`config.mk`:
```
export PLATFORM = asap7
export DESIGN_NAME = lsu_data_mem
export DESIGN_NICKNAME = d
export VERILOG_FILES = /design/src/rtl/lsu_data_mem.sv
export SDC_FILE = /design/constraint.sdc
export NUM_CORES = 1
export LEC_CHECK = 0
export CORE_UTILIZATION = 40
export CORNER = TC
export DETAILED_ROUTE_END_ITERATION = 6
export DONT_BUFFER_PORTS = 1
export GPL_ROUTABILITY_DRIVEN = 0
export PLACE_DENSITY = 0.62
export SLEW_MARGIN = 0
export SYNTH_ARGS = -nofsm -noshare
export SYNTH_HDL_FRONTEND = slang
export SYNTH_SLANG_ARGS = --single-unit
export TNS_END_PERCENT = 30
```
`constraint.sdc`:
```
# times in ps, capacitances in fF
create_clock -name clk -period 1300 [get_ports clk]
set_input_delay 260 -clock clk [delete_from_list [all_inputs] [get_ports clk]]
set_output_delay 260 -clock clk [all_outputs]
set_load 5 [all_outputs]
```
`src/rtl/lsu_data_mem.sv`:
```
// Single-port data memory for a load/store unit: one request in flight, fixed response latency.
// Optional macro DMEM_MISALIGN_TRAP_EN turns misaligned halfword/word accesses into errors.
module lsu_data_mem #(
   parameter int unsigned DEPTH_WORDS = 32,
   parameter int unsigned ADDR_W      = 32,
   parameter int unsigned LATENCY     = 2
) (
   input  logic              clk,
   input  logic              reset,
   input  logic              req_valid,
   output logic              req_ready,
   input  logic              req_we,
   input  logic [2:0]        req_funct3,
   input  logic [ADDR_W-1:0] req_addr,
   input  logic [31:0]       req_wdata,
   output logic              rsp_valid,
   input  logic              rsp_ready,
   output logic [31:0]       rsp_rdata,
   output logic              rsp_err
);

   localparam int unsigned IDX_W = $clog2(DEPTH_WORDS);
   localparam int unsigned CNT_W = 4;

   typedef enum logic [1:0] {
      S_IDLE,
      S_WAIT,
      S_RESP
   } state_t;

   state_t              r_state;
   logic [CNT_W-1:0]    r_cnt;
   logic                r_we;
   logic [2:0]          r_funct3;
   logic [ADDR_W-1:0]   r_addr;
   logic [31:0]         r_wdata;
   logic                r_req_ready;
   logic                r_rsp_valid;
   logic [31:0]         r_rsp_rdata;
   logic                r_rsp_err;
   logic [31:0]         r_mem [DEPTH_WORDS];

   logic [IDX_W-1:0]    w_idx;
   logic [1:0]          w_lo;
   logic [31:0]         w_word;
   logic [7:0]          w_byte;
   logic [15:0]         w_half;
   logic                w_oor;
   logic                w_bad_f3;
   logic                w_misalign;
   logic                w_err;
   logic [31:0]         w_load;
   logic [31:0]         w_store;
   logic                w_access;
   logic                w_mem_we;

   assign w_idx  = r_addr[IDX_W+1:2];
   assign w_lo   = r_addr[1:0];
   assign w_word = r_mem[w_idx];
   assign w_byte = w_word[8*w_lo +: 8];
   assign w_half = r_addr[1] ? w_word[31:16] : w_word[15:0];
   assign w_oor  = (r_addr >> (IDX_W + 2)) != '0;

   // Legal width codes differ between loads and stores
   always_comb begin
      w_bad_f3 = 1'b1;
      if (r_we) begin
         w_bad_f3 = (r_funct3 > 3'b010);
      end else begin
         case (r_funct3)
            3'b000, 3'b001, 3'b010, 3'b100, 3'b101: w_bad_f3 = 1'b0;
            default:                                w_bad_f3 = 1'b1;
         endcase
      end
   end

`ifdef DMEM_MISALIGN_TRAP_EN
   assign w_misalign = ((r_funct3[1:0] == 2'b01) && r_addr[0]) ||
                       ((r_funct3[1:0] == 2'b10) && (r_addr[1:0] != 2'b00));
`else
   assign w_misalign = 1'b0;
`endif

   assign w_err = w_oor || w_bad_f3 || w_misalign;

   always_comb begin
      w_load = '0;
      case (r_funct3)
         3'b000:  w_load = {{24{w_byte[7]}}, w_byte};
         3'b001:  w_load = {{16{w_half[15]}}, w_half};
         3'b010:  w_load = w_word;
         3'b100:  w_load = {24'h0, w_byte};
         3'b101:  w_load = {16'h0, w_half};
         default: w_load = '0;
      endcase
   end

   // Read-modify-write merge: only the addressed lanes take store data
   always_comb begin
      w_store = w_word;
      case (r_funct3[1:0])
         2'b00: w_store[8*w_lo +: 8] = r_wdata[7:0];
         2'b01: begin
            if (r_addr[1]) w_store[31:16] = r_wdata[15:0];
            else           w_store[15:0]  = r_wdata[15:0];
         end
         default: w_store = r_wdata;
      endcase
   end

   assign w_access = (r_state == S_WAIT) && (r_cnt == '0);
   assign w_mem_we = w_access && r_we && !w_err && !reset;

   always_ff @(posedge clk) begin
      if (w_mem_we) r_mem[w_idx] <= w_store;
   end

   always_ff @(posedge clk or posedge reset) begin
      if (reset) begin
         r_state     <= S_IDLE;
         r_cnt       <= '0;
         r_we        <= 1'b0;
         r_funct3    <= '0;
         r_addr      <= '0;
         r_wdata     <= '0;
         r_req_ready <= 1'b1;
         r_rsp_valid <= 1'b0;
         r_rsp_rdata <= '0;
         r_rsp_err   <= 1'b0;
      end else begin
         case (r_state)
            S_IDLE: begin
               if (req_valid) begin
                  r_we        <= req_we;
                  r_funct3    <= req_funct3;
                  r_addr      <= req_addr;
                  r_wdata     <= req_wdata;
                  r_cnt       <= CNT_W'(LATENCY - 1);
                  r_req_ready <= 1'b0;
                  r_state     <= S_WAIT;
               end
            end
            S_WAIT: begin
               if (r_cnt == '0) begin
                  r_rsp_valid <= 1'b1;
                  r_rsp_err   <= w_err;
                  r_rsp_rdata <= (w_err || r_we) ? 32'h0 : w_load;
                  r_state     <= S_RESP;
               end else begin
                  r_cnt <= r_cnt - 1'b1;
               end
            end
            S_RESP: begin
               if (rsp_ready) begin
                  r_rsp_valid <= 1'b0;
                  r_req_ready <= 1'b1;
                  r_state     <= S_IDLE;
               end
            end
            default: begin
               r_state     <= S_IDLE;
               r_req_ready <= 1'b1;
               r_rsp_valid <= 1'b0;
            end
         endcase
      end
   end

   assign req_ready = r_req_ready;
   assign rsp_valid = r_rsp_valid;
   assign rsp_rdata = r_rsp_rdata;
   assign rsp_err   = r_rsp_err;

endmodule

```
==> results of run 1 <==
placed cells by master, fill, tap and decap left out, types with 15 or more instances in the layout:
cell type	count
AND2x2	26
AND3x1	39
AND4x1	15
AO21x1	415
AO221x1	28
AO32x1	109
AOI21x1	15
BUFx10	17
BUFx24	66
BUFx3	84
DFFASRHQNx1	109
DFFHQNx1	1024
INVx1	468
NAND2x1	1374
NOR2x1	121
OA211x2	332
OA21x2	1107
OAI22x1	17
OR2x2	29
OR3x1	47
OR4x1	62
OR5x1	64
TIEHIx1	109
metal layers:
metal | global-route usage (%) | routed length [um]
M4 | 2.59 | 2320
M2 | 28.4 | 8300
M6 | 0 | 4
M7 | 0 | 0
M3 | 23.7 | 10200
M5 | 1.23 | 311
critical path, cell delays in order (launching register included):
cell and delay [ps]:
DFFASRHQNx1 117, BUFx6f 51, BUFx6f 82, NOR2x1 38
AO21x1 29, AO32x1 31, OR5x1 60, OR5x1 79
OA211x2 47, AO221x1 35, BUFx3 40, OA21x2 40
where the power goes:
part / leakage (nW) / switching (mW) / internal [mW]
Combinational: 468 / 0.949 / 0.396
Sequential: 243 / 0.0712 / 1.07
Clock: 56.0 / 0.384 / 0.583
Total: 767 / 1.40 / 2.05
flip-flops by register name, summed over array words and instances, names as in the netlist, 2 cells and up:
name,cells
r_cnt,4
r_state,2
r_wdata,32
r_mem,1024
rsp_rdata,32
r_funct3,3
r_addr,32
through the flow:
step                hold WS, ps  cells
finish                     54.5   6174
global route               56.9   6174
CTS                        54.6   6172
detailed placement         54.5   6057
global placement           54.0   6057
floorplan                  52.2   6116
final cells by class:
cell class	instances	area [um^2]	area share [%]
Clock buffer	95	33.6	4.22
Clock inverter	20	2.22	0.278
Inverter	473	20.9	2.62
Multi-Input combinational cell	3836	372	46.8
Sequential cell	1133	340	42.7
Tap cell	408	11.9	1.49
Tie cell	109	4.77	0.599
Timing Repair Buffer	100	10.5	1.32
final timing paths:
kind	to
max in group asynchronous	r_wdata[16]$_DFFE_PP0P_
worst min register to register	r_mem[23][20]$_DFFE_PP_
worst min-delay path	r_mem[23][20]$_DFFE_PP_
worst max-delay path	r_mem[15][15]$_DFFE_PP_
worst max register to register	r_mem[15][15]$_DFFE_PP_
min in group asynchronous	r_addr[6]$_DFFE_PP0P_
cells by family (layout without fill, tap and decap cells):
| group | after synthesis | count (layout) |
|---|---|---|
| AOI/OAI and AO/OA | 2047 | 2047 |
| DFF | 1133 | 1133 |
| buffers and inverters | 1038 | 688 |
| other | 1 | 109 |
| and+or+nand+nor | 1789 | 1789 |
==> results.toml, run 1 <==
[clocking]
numCtsBuffers = 61
cts-root-buf = "BUFx16f"
cts_tree = "built"
clk_pin_slew_ps = 17
cts.repair.resized = 0
cts_setup_buffers = 0
cts_hold_buf = 0
cts_max_path_buffers = 3
clock_latency_ps = 102
cts_max_level = 2
clock-sinks = 1133

[setup_path]
required_ps = 1386
cp-start-kind = "register"
ff2ff_path_depth = 11
r2r_slack_ps = 488
crit_arrival_ps = 898
critical_path_class = "register to register"
crit_start = "r_addr[3]$_DFFE_PP0P_"
path_max_fanout = 102
r2r-start = "r_addr[3]$_DFFE_PP0P_"
endpoint_kind = "register"

[floorplan]
start_util_pct = 40.2
io_pins = 107
die_y_um = 46.1
die_area_um2 = 2130
core_um2 = 1940
fp-row-count = 163
die_width_um = 46.1

[timing]
layout_setup_ws_ps = 488
fmax_ghz = 1.23
finalCriticalPeriod_ps = 812
relSlewSlack_pct = 10.9
rsz0062_at_grt = "false"
fin_crit_sh_pct = 62.5
fin_setup_tns_ps = 0
final-hold-violation-count = 0
clock_skew_ps = 14.5
tightest_slew_ps = 285
slew_violations = 0
setup_viol = 0

[logic_synthesis]
netlist_area_um2 = 779
synthXorXnorAreaFrac_pct = 0
synth.most_common_cell = "NAND2x1"
synth.avg_cell_area_um2 = 0.130
synth_top_area_cell = "DFFHQNx1"
synth-adder-area-share_pct = 0
synth_comb_area_leader = "compound AO/OA/AOI/OAI gates"
ys_warn_count = 1
synth-seq-area-share_pct = 43.7
synth_compound_area_share_pct = 27.3
synthArstFlopShare_pct = 9.62
synth_top_area_share_pct = 38.3
ys_ff_latch = 1133
synth-simple-area-share_pct = 20.5
synth_cell_types = 38
ys.flop_type = "DFFHQNx1"
postSynthCellCount = 6008
synth.area.top_cells = "DFFHQNx1 38%, NAND2x1 15%, OA21x2 15%"
synthTopCellsByCount = "1,374 x NAND2x1, 1,107 x OA21x2, 1,024 x DFFHQNx1"

[route]
drc = 0
ant_nets = 0
routed_wl_mm = 21.2
drt_first_pass_iters = 4
drt_iter0_drc = 1250
num_vias = 55200
routedWlPerCell_um = 3.43
avgViaCountPerCell = 8.94

[global_route]
overflow = 0
grt_use_total_pct = 11.5
grt_max_degree = 139
grt_first_pass_wirelength_mm = 29.7
first_global_vias = 45800

[hold_path]
min_path_cells = 1
min_from = "r_mem[23][20]$_DFFE_PP_"
hp-class = "register to register"

[pwr]
peakVddDrop_uv = 3610
leakagePower_nw = 767
finalPower_mw = 3.45
powerDensity_nw_per_um2 = 4340

[finish]
diodes = 0
final_util_pct = 41.1
final_area_um2 = 796
syn_to_final_growth_pct = 2.23
fillCellCount = 9010
drive_gt1_share_pct = 30.1
nets = 5786

[place]
detailed_place_hpwl_mm = 11.8
pre_cts_slack_ps = 560
numPortBuffers = 0
place_area_um2 = 759

[run_status]
status = "finished, final reports clean"

[run]
drv_cap = 0
Power figures use the tool's default switching activity.
==> run 2: changes to the inputs <==
--- a/config.mk
+++ b/config.mk
@@ -5,6 +5,7 @@
 export SDC_FILE = /design/constraint.sdc
 export NUM_CORES = 1
 export LEC_CHECK = 0
+export ABC_AREA = 1
 export CORE_UTILIZATION = 40
 export CORNER = TC
 export DETAILED_ROUTE_END_ITERATION = 6
==> constraint.sdc (replaced) <==
# times in ps, capacitances in fF
create_clock -name clk -period 770 [get_ports clk]
set_input_delay 154 -clock clk [delete_from_list [all_inputs] [get_ports clk]]
set_output_delay 154 -clock clk [all_outputs]
set_load 5 [all_outputs]
==> run 2 against run 1 <==
First-iteration DRC count decreased by 19%. Clock power increased by 59%. Worst setup slack got worse by 390 ps. Combinational power is 61% higher. Total power up 63%. The run now ends with slew limit unresolved. Via count rose by 11%. Synthesized area increased by 18%. Die area grew 17%.
==> results.toml, run 2 <==
[run]
drv_cap = 0

[route]
m2Wirelength_mm = 8.58
num_vias = 61200
routed_wl_mm = 22.3
drt_first_pass_iters = 4
drt_iter0_drc = 1017
drc = 0
ant_nets = 0
wl_m4_mm = 1.86
m3_length_mm = 11.4
avgViaCountPerCell = 8.39
routedWlPerCell_um = 3.06

[setup_path]
critPathMaxStageDelay_ps = 131
required_ps = 858
path_delay_family = "simple AND/OR/NAND/NOR gates"
crit_arrival_ps = 762
crit_chain = "BUFx6f -> NAND2x1 -> AOI21x1 -> OAI21x1 -> NAND2x1 -> NOR2x1 -> AND2x2 -> OAI22x1 -> NOR2x1 -> BUFx3 -> AOI21x1"
path_max_fanout = 74
cp-start-kind = "register"
critical_path_class = "register to register"
crit_slowest_cell = "DFFASRHQNx1"
cp.buffers_inverters = 2
endpoint_kind = "register"

[clocking]
cts_max_path_buffers = 3
clk_pin_slew_ps = 18
clock_latency_ps = 105
clock-sinks = 1133
numCtsBuffers = 60
cts_setup_buffers = 0
cts_hold_buf = 0
cts_tree = "built"
cts-root-buf = "BUFx16f"
cts_max_level = 2
cts.repair.resized = 0

[pwr]
powerDensity_nw_per_um2 = 6050
leakagePower_nw = 853
peakVddDrop_uv = 5570

[logic_synthesis]
ys_warn_count = 1
netlist_area_um2 = 917
synth.avg_cell_area_um2 = 0.129
synth_cell_types = 37
synthArstFlopShare_pct = 9.62
synthTopCellsByCount = "1,363 x OAI21x1, 1,343 x AOI21x1, 1,112 x INVx1"
ys.flop_type = "DFFHQNx1"
postSynthCellCount = 7088
synth-seq-area-share_pct = 37.1
synth_top_area_cell = "DFFHQNx1"
synth.most_common_cell = "OAI21x1"
ys_ff_latch = 1133
synth_top_area_share_pct = 32.6
synth.area.top_cells = "DFFHQNx1 33%, OAI21x1 17%, AOI21x1 17%"

[global_route]
first_global_vias = 53000
overflow = 0
grt_use_total_pct = 10.5
grt_first_pass_wirelength_mm = 32.8
grt_max_degree = 138

[finish]
largest_register = "r_mem"
drive_gt1_share_pct = 6.83
syn_to_final_growth_pct = 1.15
regArea_um2 = 340
largest_register_ff_count = 1024
final_util_pct = 40.6
mostFrequentLayoutCell = "OAI21x1"
nets = 6879
multi_input_area_um2 = 469
diodes = 0
layout_common_cells = "1,363 x OAI21x1, 1,343 x AOI21x1, 1,105 x INVx1, 1,024 x DFFHQNx1, 741 x NAND2x1"
fillCellCount = 10900

[floorplan]
die_area_um2 = 2490
start_util_pct = 40.1
core_um2 = 2290
die_width_um = 49.9
die_y_um = 49.9
io_pins = 107
fp-row-count = 177

[run_status]
status = "finished, violations left"
violations = "slew limit"

[timing]
hold_ws_ps = 39.4
relSlewSlack_pct = -13.4
setup_viol = 0
layout_setup_ws_ps = 95.6
fmax_ghz = 1.48
finalCriticalPeriod_ps = 674
fin_setup_tns_ps = 0
slew_violations = 67
final-hold-violation-count = 0
tightest_slew_ps = 363
clock_skew_ps = 15.3
rsz0062_at_grt = "false"
fin_crit_sh_pct = 87.6

[place]
pre_cts_slack_ps = 180
numPortBuffers = 0
detailed_place_hpwl_mm = 14.1

[hold_path]
hp-class = "input port to async pin"
[run 2: where the power goes]
part	switching, mW	internal (mW)	leakage [nW]
sequential	0.0939	1.80	241
clock	0.640	0.900	51.1
combinational	1.84	0.344	560
[run 2: stage by stage]
step	power [mW]	cell area, um^2	std cells
6_report	5.61	928	7298
5_1_grt	5.74	928	7298
4_1_cts	5.61	928	7298
3_5_place_dp	4.12	895	7188
3_3_place_gp	4.12	895	7188
2_1_floorplan	3.93	922	7196
[run 2: logic make-up after synthesis]
kind of cell	count (synthesis)	synth area share (%)
compound gates	3106	39.7
buf+inv	1735	11.8
other cells	1	0.00477
simple gates	1113	11.4
flops	1133	37.1
[run 2: worst paths after layout]
kind | startpoint | to | slack (ps) | cells past startpoint
max in group asynchronous | reset | req_ready$_DFFE_PP1P_ | 529 | 2
max | r_addr[2]$_DFFE_PP0P_ | r_mem[4][12]$_DFFE_PP_ | 96 | 11
min | reset | r_addr[8]$_DFFE_PP0P_ | 39 | 1
min reg2reg | r_mem[26][2]$_DFFE_PP_ | r_mem[26][2]$_DFFE_PP_ | 59 | 3
min in group clk | req_addr[24] | r_addr[24]$_DFFE_PP0P_ | 52 | 1
max reg2reg | r_addr[2]$_DFFE_PP0P_ | r_mem[4][12]$_DFFE_PP_ | 96 | 11
[run 2: area by class of cell]
class	instances	share of cell area, %
multi-input cells	4219	50.5
repair buffers	164	2.04
clock inverters	17	0.182
well taps	443	1.39
clock buffers	93	3.34
flip-flops and latches	1133	36.6
inverters	1120	5.35
tie cells	109	0.514
[run 2: metal layers]
metal / track usage [%] / up-vias / share of wire, %
M1: - / 22300 / -
M2: 25.4 / 35400 / 38
M3: 22.4 / 3148 / 51
M4: 1.59 / 290 / 8.3
M5: 1.64 / 2 / 2.2
M6: 0 / 0 / 0
M7: 0 / - / 0
==> run 3: changes to the inputs <==
--- a/config.mk
+++ b/config.mk
@@ -12,6 +12,7 @@
 export DONT_BUFFER_PORTS = 1
 export GPL_ROUTABILITY_DRIVEN = 0
 export PLACE_DENSITY = 0.62
+export RECOVER_POWER = 50
 export SLEW_MARGIN = 0
 export SYNTH_ARGS = -nofsm -noshare
 export SYNTH_HDL_FRONTEND = slang
==> run 3 against run 2 <==
The run ends with capacitance limit, slew limit unresolved. Register-to-register slack worse by 22 ps. Critical endpoint is now r_mem[12][4]$_DFFE_PP_. Total power shrank 0.17%. Clock skew is 0.45 ps lower.
==> results.toml, run 3 (same netlist as run 2, synthesis figures left out) <==
[clocking]
cts_setup_buffers = 0
cts.repair.resized = 0
clock_latency_ps = 105
cts_hold_buf = 0
cts-root-buf = "BUFx16f"
cts_tree = "built"
clk_pin_slew_ps = 19
cts_max_level = 2
numCtsBuffers = 60
clock-sinks = 1133
cts_max_path_buffers = 3

[finish]
layout_common_cells = "1,363 x OAI21x1, 1,343 x AOI21x1, 1,107 x INVx1, 1,024 x DFFHQNx1, 747 x NAND2x1"
fillCellCount = 10900
multi_input_area_um2 = 467
regArea_um2 = 340
syn_to_final_growth_pct = 0.809
largest_register = "r_mem"
nets = 6879
diodes = 0
drive_gt1_share_pct = 6.56
mostFrequentLayoutCell = "OAI21x1"
largest_register_ff_count = 1024
fin_cells = 7298

[pwr]
leakagePower_nw = 846
switchingPower_mw = 2.56
p_int_mw = 3.04
pwr-share-comb_pct = 38.7
peakVddDrop_uv = 5570
pwr-share-seq_pct = 33.8
p_sw_share_pct = 45.7
power_frac_clock_pct = 27.5
powerDensity_nw_per_um2 = 6060

[hold_path]
hp-class = "input port to register"
min_path_cells = 1

[setup_path]
critPathMaxStageDelay_ps = 181
cpMostUsedCell = "NOR2x1"
path_max_fanout = 36
path_delay_family = "compound AO/OA/AOI/OAI gates"
ff2ff_path_depth = 10
cp.depth = 10
required_ps = 857
cp-start-kind = "register"
crit_arrival_ps = 783
crit_slowest_cell = "AO21x1"
endpoint_kind = "register"
critical_path_class = "register to register"
crit_chain = "INVx13 -> NOR2x2 -> BUFx2 -> AO22x1 -> OA21x2 -> NOR2x1 -> NAND2x1 -> NOR2x1 -> AO21x1 -> OAI21x1"
cp.buffers_inverters = 2

[timing]
clock_skew_ps = 14.9
rsz0062_at_grt = "false"
fmax_ghz = 1.44
finalCriticalPeriod_ps = 696
fin_setup_tns_ps = 0
final-hold-violation-count = 0
relSlewSlack_pct = -123
slew_violations = 589
setup_viol = 0
tightest_slew_ps = 714
fin_crit_sh_pct = 90.5

[floorplan]
core_um2 = 2290
die_area_um2 = 2490
die_width_um = 49.9
die_y_um = 49.9
fp-row-count = 177
io_pins = 107
start_util_pct = 40.1

[route]
avgViaCountPerCell = 8.38
drt_first_pass_iters = 4
routed_wl_mm = 22.3
routedWlPerCell_um = 3.06
drc = 0
num_vias = 61200
drt_iter0_drc = 1051
ant_nets = 0

[global_route]
grt_max_degree = 138
overflow = 0
grt_use_total_pct = 10.5
grt_first_pass_wirelength_mm = 32.8
first_global_vias = 53000

[run_status]
status = "finished, violations left"
violations = "capacitance limit, slew limit"

[run]
drv_cap = 2

[place]
detailed_place_hpwl_mm = 14.1
numPortBuffers = 0
place_inst = 7188
run 3: changes by cell type in the layout (fill, tap and decap cells not counted), moves of 11 or more:
cell | before | now
BUFx3 | 98 | 80
BUFx2 | 11 | 42
AND2x2 | 41 | 53
BUFx6f | 54 | 43
AND2x4 | 39 | 27
run 3: worst reg2reg max path: stages, from the launching register on:
cell and delay [ps]:
DFFASRHQNx1 131, INVx13 47, NOR2x2 36, BUFx2 73, AO22x1 77, OA21x2 29
NOR2x1 13, NAND2x1 21, NOR2x1 18, AO21x1 181, OAI21x1 55
run 3: final timing paths:
| path | slack (ps) | start | end |
|---|---|---|---|
| worst min register to register | 59 | r_mem[26][2]$_DFFE_PP_ | r_mem[26][2]$_DFFE_PP_ |
| min in group asynchronous | 76 | reset | r_addr[8]$_DFFE_PP0P_ |
| worst max-delay path | 74 | r_addr[2]$_DFFE_PP0P_ | r_mem[12][4]$_DFFE_PP_ |
| max in group asynchronous | 321 | reset | req_ready$_DFFE_PP1P_ |
| worst max register to register | 74 | r_addr[2]$_DFFE_PP0P_ | r_mem[12][4]$_DFFE_PP_ |
| worst min-delay path | 51 | req_addr[26] | r_addr[26]$_DFFE_PP0P_ |
run 3: power groups by stage:
stage                     Clock [mW]  Combinational (mW)  Sequential (mW)
after floorplan                    0                2.02             1.91
after global placement             0                2.16             1.95
after detailed placement           0                2.17             1.95
after CTS                       1.55                2.17             1.90
after global routing            1.60                2.24             1.89
final                           1.54                2.17             1.89
run 3: routing by layer:
metal | global-route usage (%) | vias to the layer above | wire [um] | share of wire [%]
M6 | 0 | 0 | 4 | 0.018
M2 | 25.4 | 35500 | 8600 | 38
M5 | 1.64 | 4 | 494 | 2.2
M3 | 22.4 | 3088 | 11400 | 51
M7 | 0 | - | 0 | 0
M4 | 1.59 | 284 | 1860 | 8.3
M1 | - | 22300 | - | -
run 3: layout make-up:
| class | count | share of cell area (%) |
|---|---|---|
| Multi-Input combinational cell | 4219 | 50.5 |
| Sequential cell | 1133 | 36.8 |
| Inverter | 1120 | 5.36 |
| Clock buffer | 93 | 3.35 |
| Timing Repair Buffer | 164 | 1.90 |
| Tap cell | 443 | 1.40 |
| Tie cell | 109 | 0.516 |
| Clock inverter | 17 | 0.183 |
run 3: metrics by stage:
step / hold WS (ps) / worst slack, ps / utilization (%) / power [mW] / cell area [um^2]
floorplan: 55.1 / 201 / - / 3.93 / 922
global placement: 59.4 / 183 / 39.1 / 4.12 / 895
detailed placement: 60.0 / 180 / 39.1 / 4.12 / 895
CTS: 25.0 / 170 / 40.6 / 5.61 / 928
global route: 39.0 / 56.8 / 40.4 / 5.73 / 925
finish: 50.6 / 73.5 / 40.4 / 5.60 / 925
